$ cat src/rtl/hack_pkg.sv
// Shared constants and types for the Hack CPU program-counter stage.
// Jump-bit encodings follow the Hack C-instruction j1 j2 j3 field.
package hack_pkg;

    // Default ROM address width of the Hack platform (32K words).
    localparam int unsigned ROM_ADDR_W = 15;

    // Jump-field encodings, {j1, j2, j3}.
    localparam logic [2:0] JMP_NULL = 3'b000;
    localparam logic [2:0] JGT      = 3'b001;
    localparam logic [2:0] JEQ      = 3'b010;
    localparam logic [2:0] JGE      = 3'b011;
    localparam logic [2:0] JLT      = 3'b100;
    localparam logic [2:0] JNE      = 3'b101;
    localparam logic [2:0] JLE      = 3'b110;
    localparam logic [2:0] JMP      = 3'b111;

    // Source of the next program-counter value, in decreasing priority.
    typedef enum logic [1:0] {
        PcRestart,
        PcHold,
        PcJump,
        PcIncr
    } pc_sel_e;

endpackage

$ cat src/rtl/jump_cond.sv
// Jump-condition decode: purely combinational evaluation of the C-instruction
// jump field against the ALU status flags. zr & ng together is not special-cased.
module jump_cond (
    input  logic [2:0] jump_bits,
    input  logic       zr,
    input  logic       ng,
    input  logic       is_c_instr,
    output logic       jump_taken
);

    logic j1, j2, j3;
    logic pos;

    assign j1  = jump_bits[2];
    assign j2  = jump_bits[1];
    assign j3  = jump_bits[0];
    assign pos = ~ng & ~zr;

    // Jump when any selected relation (lt / eq / gt) of the ALU result holds.
    always_comb begin
        jump_taken = is_c_instr & ((j1 & ng) | (j2 & zr) | (j3 & pos));
    end

endmodule

$ cat src/rtl/hack_pc.sv
// Hack CPU program counter with jump decision.
// Priority per edge: restart > (halted freeze) > stall > jump > increment.
// Optional macro HACK_PC_HALT_DETECT_EN adds a sticky 'halted' output that is
// set by the "(END) @END 0;JMP" self-jump idiom and freezes the pc.
module hack_pc
    import hack_pkg::*;
#(
    parameter int unsigned       WIDTH        = ROM_ADDR_W,
    parameter logic [WIDTH-1:0]  RESET_VECTOR = '0
) (
    input  logic             clk,
    input  logic             rst,
    input  logic             restart,
    input  logic             en,
    input  logic             is_c_instr,
    input  logic [2:0]       jump_bits,
    input  logic             zr,
    input  logic             ng,
    input  logic [WIDTH-1:0] a_reg,
    output logic [WIDTH-1:0] pc,
`ifdef HACK_PC_HALT_DETECT_EN
    output logic             halted,
`endif
    output logic             jump_taken
);

    logic [WIDTH-1:0] pc_q, pc_d;
    pc_sel_e          pc_sel;
    logic             frozen;

    jump_cond u_jump_cond (
        .jump_bits  (jump_bits),
        .zr         (zr),
        .ng         (ng),
        .is_c_instr (is_c_instr),
        .jump_taken (jump_taken)
    );

`ifdef HACK_PC_HALT_DETECT_EN
    logic halted_q, halted_d;

    // Sticky halt: set on an enabled self-jump, cleared only by restart (or rst).
    always_comb begin
        halted_d = halted_q;
        if (restart) begin
            halted_d = 1'b0;
        end else if (en && jump_taken && (a_reg == pc_q)) begin
            halted_d = 1'b1;
        end
    end

    // Halt flag register.
    always_ff @(posedge clk or posedge rst) begin
        if (rst) begin
            halted_q <= 1'b0;
        end else begin
            halted_q <= halted_d;
        end
    end

    assign frozen = halted_q;
    assign halted = halted_q;
`else
    assign frozen = 1'b0;
`endif

    // Select the next-pc source by priority, then form the next value.
    always_comb begin
        pc_sel = PcIncr;
        if (restart) begin
            pc_sel = PcRestart;
        end else if (frozen || !en) begin
            pc_sel = PcHold;
        end else if (jump_taken) begin
            pc_sel = PcJump;
        end

        pc_d = pc_q;
        unique case (pc_sel)
            PcRestart: pc_d = RESET_VECTOR;
            PcHold:    pc_d = pc_q;
            PcJump:    pc_d = a_reg;
            PcIncr:    pc_d = pc_q + 1'b1;  // wraps modulo 2^WIDTH
            default:   pc_d = pc_q;
        endcase
    end

    // Program-counter register; rst loads the reset vector immediately.
    always_ff @(posedge clk or posedge rst) begin
        if (rst) begin
            pc_q <= RESET_VECTOR;
        end else begin
            pc_q <= pc_d;
        end
    end

    assign pc = pc_q;

endmodule

$ cat config.mk
export PLATFORM = asap7
export DESIGN_NAME = hack_pc
export DESIGN_NICKNAME = d
export VERILOG_FILES = /design/src/rtl/hack_pkg.sv /design/src/rtl/jump_cond.sv /design/src/rtl/hack_pc.sv
export SDC_FILE = /design/constraint.sdc
export NUM_CORES = 1
export LEC_CHECK = 0
export BUFFER_PORTS_ARGS = -buffer_cell BUFx2_ASAP7_75t_R
export CELL_PAD_IN_SITES_DETAIL_PLACEMENT = 1
export CELL_PAD_IN_SITES_GLOBAL_PLACEMENT = 1
export CORE_UTILIZATION = 40
export CORNER = WC
export CTS_CLUSTER_SIZE = 20
export DETAILED_ROUTE_END_ITERATION = 10
export PLACE_DENSITY = 0.89
export RECOVER_POWER = 100
export SLEW_MARGIN = 40
export SYNTH_ARGS = -nofsm -noshare
export SYNTH_HDL_FRONTEND = slang
export SYNTH_SLANG_ARGS = --single-unit
export TNS_END_PERCENT = 10
$ cat constraint.sdc
# times in ps, capacitances in fF
create_clock -name clk -period 440 [get_ports clk]
set_clock_uncertainty 5 [all_clocks]
set_input_delay 0 -clock clk [delete_from_list [all_inputs] [get_ports clk]]
set_output_delay 0 -clock clk [all_outputs]
set_load 0.5 [all_outputs]
## Word level (Yosys, flattened, before mapping)

Cells that the tools add are included.

| word-level totals | value |
|---|---|
| register bits after elaboration | 15 |
| bits of input ports | 25 |
| output and inout port bits | 16 |
| logic and storage cells | 19 |

| operators by class | value |
|---|---|
| $add $sub $neg | 1 |
| eq/ne operators | 3 |
| multiplexer cells | 4 |
| bitwise logic cells | 9 |
| reduce and logical (&&, ||, !) cells | 1 |

Operators by type and width:

| cell | count |
|---|---|
| one-hot mux 15 bit (3 select lines) | 1 |
| adder 15 x 1 -> 15 bit (second input constant) | 1 |
| bitwise AND 1 bit | 5 |
| equality test 2 bit (second input constant) | 2 |
| 2-to-1 mux 2 bit | 2 |
| equality test 2 x 1 -> 1 bit (second input constant) | 1 |
| logical NOT 2 bit | 1 |
| NOT 1 bit | 2 |
| OR 1 bit | 2 |
| 2-to-1 mux 1 bit | 1 |

## Depth between registers and ports, before layout

Gate-level depths: netlist (run 1).

| logic depth | value |
|---|---|
| word-level depth | 10 |
| mapped depth | 7 |
| depth with buffers taken out | 6 |

## Cells and area by module

A second synthesis (run 1) with hierarchy kept.

| second synthesis, totals | value |
|---|---|
| cells, all modules | 138 |
| area, all modules | 17.452 µm² |

By module, submodules not included:

| module | times used | cells each | area an instance (µm²) | seq. area each (µm²) |
|---|---|---|---|---|
| hack_pc | 1 | 134 | 17.000 | 5.686 |
| jump_cond | 1 | 4 | 0.452 | 0.000 |

## Worst setup path before layout (run 1)

Ideal clock, no wire load.

| path | value |
|---|---|
| path kind | flip-flop to flip-flop |
| start point | register pc_q[3] (netlist: pc[3]) |
| end point | register pc_q[12] (netlist: pc[12]) |
| library setup time | 33.3 ps |
| arrival | 379.5 ps |
| required time | 401.7 ps |
| setup slack | 22.2 ps |
| stages on the path, launching flop included | 8 |
| buffers on the path | 2 |
| period minus slack after synthesis | 417.8 ps |
| cell sequence | DFFASRHQNx1 > OR5x1 > BUFx6f > NOR3x2 > AND4x1 > AO21x1 > AO32x1 > BUFx2 |

| on the way | value |
|---|---|
| longest elaborated chain between the ends | 2 |

RTL lines:

| item | line | text |
|---|---|---|
| start: declaration | hack_pc.sv:27 | `logic [WIDTH-1:0] pc_q, pc_d;` |
| start signal: assignment | hack_pc.sv:93 | `pc_q <= pc_d;` |
| adder 15 x 1 -> 15 bit | hack_pc.sv:83 | `PcIncr: pc_d = pc_q + 1'b1;` |
| one-hot mux 15 bit (3 select lines) | hack_pc.sv:79 | `unique case (pc_sel)` |

Every way passes these cells.
A chain may end at the register's enable or synchronous reset.

## Worst setup path in the final report (run 1)

| path | value |
|---|---|
| start point | register pc_q[4] (netlist: pc[4]) |
| end point | register pc_q[8] (netlist: pc[8]) |

Same word-level chain as after synthesis.

==> results of run 1 <==
==> stage by stage <==
| step | util [%] | instances | total power, uW |
|---|---|---|---|
| final | 54.84 | 263 | 64.13 |
| after global routing | 54.84 | 263 | 66.16 |
| after CTS | 55.05 | 262 | 64.10 |
| after detailed placement | 52.00 | 244 | 45.25 |
| after global placement | 51.59 | 242 | 44.42 |
| after floorplan | - | 159 | 37.86 |
==> routing by layer <==
layer	vias to the layer above	global-route usage, %	wire length (um)
M3	111	19.43	268
M2	915	15.35	160
M6	0	0	0
M4	17	3.458	54
M1	644	-	-
M7	-	0	0
M5	0	2.489	16
==> cell families after synthesis <==
kind of cell           after synthesis
flip-flops                          15
AO/OA/AOI/OAI                       35
other                                1
AND/OR/NAND/NOR                     63
XOR/XNOR                             1
buffers and inverters               30
==> power groups by stage <==
stage	sequential, uW	clock, uW	combinational [uW]
floorplan	24.1	0	13.7
global placement	23.9	0	20.6
detailed placement	23.9	0	21.3
CTS	23.3	17.7	23.1
global route	23.5	18.4	24.3
finish	23.3	17.7	23.1
==> how the worst min path moves through the flow <==
stage,startpoint,end,cells past startpoint
floorplan,restart,pc[0]$_DFFE_PP0N_,1
global placement,restart,pc[0]$_DFFE_PP0N_,2
detailed placement,rst,pc[11]$_DFFE_PP0N_,2
CTS,a_reg[2],pc[2]$_DFFE_PP0N_,4
global route,a_reg[11],pc[11]$_DFFE_PP0N_,3
finish,a_reg[11],pc[11]$_DFFE_PP0N_,3
==> worst max-delay path, stage by stage, from the launching register on <==
cell and delay, ps:
DFFASRHQNx1 104, OR5x1 102, BUFx2 53, NOR2x1 23
AND4x1 47, OA21x2 33, OR4x1 23
==> cell usage after synthesis <==
cell and instances:
AO21x2 1, NAND2x2 1, OR3x1 2, AND4x1 5, AO221x1 3, BUFx6f 2
OR4x1 9, AO33x2 1, BUFx2 7, TIEHIx1 1, INVx1 19, AO21x1 10
NOR2x1 9, AND3x1 15, NOR3x2 1, OAI21x1 2, OR2x2 3, AOI211x1 2
OR5x1 1, AND2x2 13, OA211x2 6, AOI21x1 2, OA21x2 1, BUFx3 1
INVx2 1, AND5x1 1, NAND2x1 2, DFFASRHQNx1 15, XNOR2x2 1, OR2x6 1
AO22x1 1, AO32x1 6
==> area by class of cell <==
| type | count | area, um2 | share of cell area, % |
|---|---|---|---|
| Clock buffer | 4 | 0.2916 | 1.235 |
| Inverter | 20 | 0.8748 | 3.706 |
| Multi-Input combinational cell | 99 | 10.18 | 43.11 |
| Sequential cell | 15 | 5.686 | 24.09 |
| Tap cell | 48 | 1.400 | 5.930 |
| Tie cell | 15 | 0.6561 | 2.779 |
| Timing Repair Buffer | 62 | 4.520 | 19.15 |
==> flow_summary.toml, run 1 <==
[setup_path]
cp.arrival_ps = 451
crit_required_ps = 474
worstSetupPathType = "register to register"
worst_setup_path_end_kind = "register"
r2r-start = "pc[4]$_DFFE_PP0N_"
r2r_cells = 6
r2r_setup_slack_ps = 23
cp_max_fo = 4
crit_end = "pc[8]$_DFFE_PP0N_"
worstReg2RegEnd = "pc[8]$_DFFE_PP0N_"
crit_start = "pc[4]$_DFFE_PP0N_"
start_kind = "register"

[synth]
synth_comb_area_leader = "simple AND/OR/NAND/NOR gates"
yosysTopAreaCellShare_pct = 31.94
synthXorXnorAreaFrac_pct = 0.9009
yosys.area_share.simple_pct = 34.40
seq_area_frac_synth_pct = 31.94
synth.largest_area_cell = "DFFASRHQNx1"
postSynthAreaPerCell_um2 = 0.1228
synthAdderAreaFrac_pct = 0
netlist_area_um2 = 17.80
ys_ff_latch = 15
syn_inst = 145
synth_compound_area_share_pct = 22.52
yosys-top-cells-area = "DFFASRHQNx1 (32%), AND3x1 (7.4%), AND2x2 (6.4%), OR4x1 (5.2%), AO21x1 (4.9%)"
yosysUniqueCellTypes = 32
ys_warn_count = 1

[cts]
ctsHtreeMaxLevel = 1
cts_hold_buf = 14
clock-sinks = 15
clk_latency_ps = 65
cts_resized = 0
clkTransAtPathRegs_ps = 44
cts_setup_buffers = 0
cts_max_path_buffers = 2
tritoncts = "done"
numCtsBuffers = 3
root_buffer = "BUFx2"

[drt]
ant_nets = 0
firstDrtPassIters = 3
wl_per_cell_um = 1.901
vias = 1687
drc = 0
drt_iter0_drc = 22
routed_via_density = 6.414
routed_wl_um = 500

[floorplan]
ioPinCount = 41
coreArea_um2 = 43.04
row_count = 24
die_h_um = 8.671
start_util_pct = 41.36
die_w_um = 8.671
die_area_um2 = 75.19

[final_layout]
final_layout_size_suffix_gt1_share_pct = 43.72
area_growth_pct = 32.60
nets = 241
largest_reg_flops = 15
final_area_um2 = 23.61
n_fill_cell = 349
n_antenna_cell = 0
final_common_cell = "BUFx2"
most-common-layout-cells = "BUFx2 (66), INVx1 (20), AND3x1 (15), DFFASRHQNx1 (15), TIEHIx1 (15)"

[global_route]
grt_pass1_wl_um = 824
grt_overflow_total = 0
grt_pass1_vias = 1807
grt_max_degree = 15
groute.usage.overall_pct = 8.484

[min_path]
min_path_type = "primary input to register"

[power_and_ir_drop]
clkPwrFrac_pct = 27.6
switching_share_pct = 37.44
p_int_uw = 39.86
powerDensity_nw_per_um2 = 2717
power_switching_uw = 24.01
power_frac_comb_pct = 36.1
seqPwrFrac_pct = 36.3
power_leakage_uw = 0.2598
ir_drop_v = 0.0006620

[timing]
timing.fmax_mhz = 2395
setup_viol = 0
fin_tns_setup_ps = 0
period_minus_slack_ps = 417.5
worstMarginPinSlew_ps = 132.2
hold_viol_final = 0
setup_slack_ps = 22.55
min_period_over_period_pct = 94.88
drv_slew = 0
rsz0062_at_grt = "false"
maxSlewHeadroom_pct = 58.68
whs_ps = 1.755

[status]
status = "finished, final reports clean"

[placement]
pre_cts_ws_ps = 25.91
placed_area_um2 = 22.38
globalplace.congestion = 0.5112
portBuffers = 40
hpwl_um = 379.1

[job]
cap_violations = 0
Note: power is estimated with default switching activity, not from simulation.
==> inputs of run 2 (changes only) <==
Settings changed: ABC_AREA from default to 1, CORE_UTILIZATION 40 to 41.
==> run 2 against run 1 <==
  * First-iteration DRC count down 55%
  * Via count fell by 2.9%
  * Sequential share of layout area shrank 3.8 points
  * Final cell count grew 17%
  * Sequential power increased by 47%
  * Synthesized cell count rose by 14%
  * Setup slack better by 4.5 ps
==> flow_summary.toml, run 2 <==
[status]
status = "finished, final reports clean"

[global_route]
grt_pass1_vias = 1723
grt_pass1_wl_um = 759
grt_overflow_total = 0
groute.usage.overall_pct = 7.336
grt_max_degree = 17

[timing]
worstMarginPinSlew_ps = 138.5
setup_viol = 0
rsz0062_at_grt = "false"
fin_tns_setup_ps = 0
period_minus_slack_ps = 413.0
timing.fmax_mhz = 2421
hold_viol_final = 0
setup_slack_ps = 27.02
drv_slew = 0
min_period_over_period_pct = 93.86
maxSlewHeadroom_pct = 56.73

[synth]
ys_ff_latch = 15
synth_ff_type = "DFFASRHQNx1"
yosysUniqueCellTypes = 18
yosys-top-cells-area = "DFFASRHQNx1 (28%), AOI21x1 (19%), NAND2x1 (11%), NOR2x1 (8.2%), AND2x2 (7.3%)"
yosysTopAreaCellShare_pct = 27.90
synth_common_cells = "AOI21x1 (34), NAND2x1 (25), INVx1 (21), NOR2x1 (19), AND2x2 (17)"
syn_inst = 165
netlist_area_um2 = 20.38
seq_area_frac_synth_pct = 27.90
ys_warn_count = 1
synth.largest_area_cell = "DFFASRHQNx1"
synthArstFlopShare_pct = 100.0
postSynthAreaPerCell_um2 = 0.1235
synth.most_common_cell = "AOI21x1"

[setup_path]
slowest_delay_ps = 114
start_kind = "register"
r2r-start = "pc[1]$_DFFE_PP0N_"
crit_top_cell = "NOR2x1"
worstReg2RegEnd = "pc[12]$_DFFE_PP0N_"
cp_max_fo = 4
slowest_stage = "DFFASRHQNx1"
crit_required_ps = 475
r2r_setup_slack_ps = 27
r2r_cells = 8
crit_buf_inv = 0
cp_top_family = "simple AND/OR/NAND/NOR gates"
worst_setup_path_end_kind = "register"
cp_cell_sequence = "NOR2x1, NAND2x1, NOR2x1, NAND2x1, NOR2x1, NOR2x1, NAND2x1, AOI21x1"
worstSetupPathType = "register to register"
cp.arrival_ps = 448

[placement]
hpwl_um = 344.2
placed_area_um2 = 25.14
placed_cells_incl_taps = 269
globalplace.congestion = 0.4848
pre_cts_ws_ps = 33.37
portBuffers = 40

[floorplan]
row_count = 25
coreArea_um2 = 47.39
die_w_um = 9.050
die_h_um = 9.050
start_util_pct = 43.02
die_area_um2 = 81.90
ioPinCount = 41

[cts]
cts_max_path_buffers = 2
clock-sinks = 15
clkTransAtPathRegs_ps = 47
ctsHtreeMaxLevel = 1
root_buffer = "BUFx2"
cts_resized = 0
tritoncts = "done"
clk_latency_ps = 65
numCtsBuffers = 3

[drt]
ant_nets = 0
drc = 0
wl_per_cell_um = 1.450
routed_via_density = 5.336
vias = 1638
routed_wl_um = 445
firstDrtPassIters = 3
drt_iter0_drc = 10

[final_layout]
largest_reg_flops = 15
final_area_um2 = 27.99
n_antenna_cell = 0
final_layout_size_suffix_gt1_share_pct = 43.19
final_common_cell = "BUFx2"
multi_input_area_um2 = 12.92
instances_no_fill = 307
area_growth_pct = 37.34
nets = 283
seq_area_um2 = 5.686
n_fill_cell = 396
most-common-layout-cells = "BUFx2 (83), AOI21x1 (34), NAND2x1 (25), INVx1 (22), NOR2x1 (19)"

[job]
cap_violations = 0

[power_and_ir_drop]
powerDensity_nw_per_um2 = 3586
power_leakage_uw = 0.2653
ir_drop_v = 0.001151

[min_path]
hold_end = "pc[0]$_DFFE_PP0N_"
min_from = "a_reg[0]"
hold_depth = 5
min_path_type = "primary input to register"
## run 2: cell types whose count changed in the layout (fill, tap and decap cells not counted), sizes merged, moves of 10 or more
cell / previous run / this run
AOI21: 2 / 34
AO21: 11 / 1
NOR2: 9 / 19
BUF: 66 / 84
AND3: 15 / 2
NAND2: 3 / 25
## run 2: logic make-up (layout without fill, tap and decap cells)
kind of cell	Yosys count	in the layout	synth area share, %
xor gates and xnor gates	9	9	7.082
and+or+nand+nor	72	72	34.12
AOI/OAI and AO/OA	39	39	22.17
other	1	15	0.2146
buffers and inverters	29	107	8.512
DFF	15	15	27.90
## run 2: where the power goes
group          switching, uW  internal [uW]
clock network           11.1           12.9
registers               5.22           29.0
logic                   20.6           21.3
total                   36.9           63.2
## run 2: metal layers
metal / wire [um] / part of all wire, % / global-route usage (%) / vias up
M1: - / - / - / 683
M2: 174 / 39 / 15.33 / 866
M3: 223 / 50 / 15.89 / 62
M4: 24 / 5.4 / 1.810 / 27
M5: 23 / 5.2 / 2.435 / 0
M6: 0 / 0 / 0 / 0
M7: 0 / 0 / 0 / -
## run 2: worst max-delay path by stage
stage / from / slack, ps / to / cells after the start
floorplan: pc[0]$_DFFE_PP0N_ / 51 / pc[12]$_DFFE_PP0N_ / 8
global placement: pc[1]$_DFFE_PP0N_ / 50 / pc[12]$_DFFE_PP0N_ / 8
detailed placement: pc[1]$_DFFE_PP0N_ / 33 / pc[12]$_DFFE_PP0N_ / 8
CTS: pc[1]$_DFFE_PP0N_ / 27 / pc[12]$_DFFE_PP0N_ / 8
global route: pc[1]$_DFFE_PP0N_ / 8 / pc[12]$_DFFE_PP0N_ / 8
finish: pc[1]$_DFFE_PP0N_ / 27 / pc[12]$_DFFE_PP0N_ / 8
## run 2: timing repair
item | in CTS | in global routing
hold buffers | 34 | 0
endpoints found under the hold margin | 30 | 0
setup buffers | 0 | 0
## run 2: worst register-to-register path, delay by kind of cell (launching register included)
kind | cells | stage delay [ps]
flops | 1 | 114
compound gates | 1 | 20
simple gates | 7 | 250
## run 2: final cells by class
class	instances	share of cell area, %
inverters	23	3.646
flip-flops and latches	15	20.31
tie cells	15	2.344
repair buffers	80	20.83
clock buffers	4	1.510
well taps	50	5.208
multi-input cells	120	46.15
## run 2: stage by stage
| step | power (uW) | util [%] | hold slack, ps |
|---|---|---|---|
| finish | 100.4 | 59.08 | 6.827 |
| global route | 104.1 | 59.08 | 6.354 |
| CTS | 101.1 | 59.17 | 6.499 |
| detailed placement | 73.51 | 53.05 | 27.62 |
| global placement | 72.67 | 53.02 | 33.81 |
| floorplan | 62.29 | - | 4.864 |
==> inputs of run 3 (changes only) <==
Settings changed: HOLD_SLACK_MARGIN from default to 15.0.
==> run 3 against run 2 <==
  * Critical endpoint unchanged
  * Non-clock buffer count up 15
  * Final cell count up 4.9%
  * Combinational power up 5.7%
  * Sequential share of layout area down 0.75 points
  * Die area unchanged
  * Largest power group unchanged
==> flow_summary.toml, run 3 (synthesis gave the netlist of run 2 again) <==
[floorplan]
ioPinCount = 41
coreArea_um2 = 47.39
start_util_pct = 43.02
die_w_um = 9.050
die_area_um2 = 81.90
row_count = 25
die_h_um = 9.050

[cts]
ctsHtreeMaxLevel = 1
tritoncts = "done"
clkTransAtPathRegs_ps = 46
cts_max_path_buffers = 2
clock-sinks = 15
root_buffer = "BUFx2"
clk_latency_ps = 66
numCtsBuffers = 3
cts_setup_buffers = 0

[drt]
drt_iter0_drc = 12
routed_wl_um = 480
top_layer = "M5"
ant_nets = 0
vias = 1737
routed_via_density = 5.394
wl_per_cell_um = 1.491
firstDrtPassIters = 3
wl_m3_um = 246
wl_m2_um = 180
m4_wirelength_um = 31
drc = 0

[power_and_ir_drop]
p_int_uw = 64.71
power_switching_uw = 37.96
clkPwrFrac_pct = 23.4
switching_share_pct = 36.87
power_frac_comb_pct = 43.2
power_leakage_uw = 0.2806
powerDensity_nw_per_um2 = 3541
seqPwrFrac_pct = 33.4
ir_drop_v = 0.0009517

[final_layout]
nets = 298
final_common_cell = "BUFx2"
area_growth_pct = 42.63
seq_area_um2 = 5.686
final_layout_size_suffix_gt1_share_pct = 45.96
multi_input_area_um2 = 12.92
n_fill_cell = 399
largest_reg_flops = 15
most-common-layout-cells = "BUFx2 (98), AOI21x1 (34), NAND2x1 (25), INVx1 (23), NOR2x1 (19)"
n_antenna_cell = 0

[setup_path]
start_kind = "register"
cp.arrival_ps = 451
worstSetupPathType = "register to register"
cp_max_fo = 4
worst_setup_path_end_kind = "register"
crit_required_ps = 475

[placement]
portBuffers = 40
hpwl_um = 344.2
globalplace.congestion = 0.4848
pre_cts_ws_ps = 33.37

[global_route]
groute.usage.overall_pct = 8.094
grt_overflow_total = 0
grt_pass1_vias = 1853
grt_pass1_wl_um = 839
grt_max_degree = 17

[timing]
maxSlewHeadroom_pct = 57.32
hold_viol_final = 0
min_period_over_period_pct = 94.46
fin_tns_setup_ps = 0
setup_viol = 0
drv_slew = 0
rsz0062_at_grt = "false"
period_minus_slack_ps = 415.6
timing.fmax_mhz = 2406
worstMarginPinSlew_ps = 136.6
whs_ps = 17.73
setup_slack_ps = 24.40

[min_path]
min_path_type = "primary input to register"

[job]
cap_violations = 0

[status]
status = "finished, final reports clean"
==> run 3: metal layers <==
metal  vias to the layer above  track usage [%]
M5                           0            2.381
M7                           -                0
M4                          28            1.861
M6                           0                0
M2                         924            17.11
M1                         713                -
M3                          72            17.70
==> run 3: repair_timing <==
action,CTS,global route
hold buffers,49,0
hold endpoints to repair,30,0
setup endpoints to repair,0,0
resized for setup,0,0
==> run 3: area by class of cell <==
| cell class | instances | area share, % |
|---|---|---|
| Tie cell | 15 | 2.257 |
| Timing Repair Buffer | 95 | 23.82 |
| Tap cell | 50 | 5.015 |
| Multi-Input combinational cell | 120 | 44.43 |
| Clock buffer | 4 | 1.454 |
| Inverter | 23 | 3.460 |
| Sequential cell | 15 | 19.56 |
==> run 3: worst paths after layout <==
path                              startpoint                 end  slack (ps)  cells past startpoint
setup / recovery           pc[1]$_DFFE_PP0N_  pc[12]$_DFFE_PP0N_          24                      8
min in group asynchronous                rst   pc[0]$_DFFE_PP0N_          26                      5
setup reg to reg           pc[1]$_DFFE_PP0N_  pc[12]$_DFFE_PP0N_          24                      8
hold / removal                       restart  pc[13]$_DFFE_PP0N_          18                      7
max in group asynchronous                rst  pc[14]$_DFFE_PP0N_         368                      5
hold reg to reg            pc[9]$_DFFE_PP0N_   pc[9]$_DFFE_PP0N_         107                      2
==> run 3: worst max-delay path, cell delays in order, from the launching register on <==
cell and delay (ps):
DFFASRHQNx1 114, NOR2x1 47, NAND2x1 48, NOR2x1 53, NAND2x1 41, NOR2x1 25, NOR2x1 20, NAND2x1 16
AOI21x1 20
==> run 3: stage by stage <==
| step | instances | area, um2 | util, % | total power (uW) |
|---|---|---|---|---|
| after floorplan | 179 | 21.00 | - | 62.29 |
| after global placement | 269 | 25.12 | 53.02 | 72.67 |
| after detailed placement | 269 | 25.14 | 53.05 | 73.51 |
| after CTS | 322 | 29.13 | 61.48 | 103.0 |
| after global routing | 322 | 29.07 | 61.35 | 106.9 |
| final | 322 | 29.07 | 61.35 | 103.0 |
==> run 3: power groups by stage <==
stage                     Clock, uW  Sequential (uW)  Combinational (uW)
after floorplan                   0             34.4                27.9
after global placement            0             35.0                37.7
final                          24.1             34.4                44.5
after detailed placement          0             35.2                38.3
after global routing           25.2             34.7                47.0
after CTS                      24.1             34.5                44.4
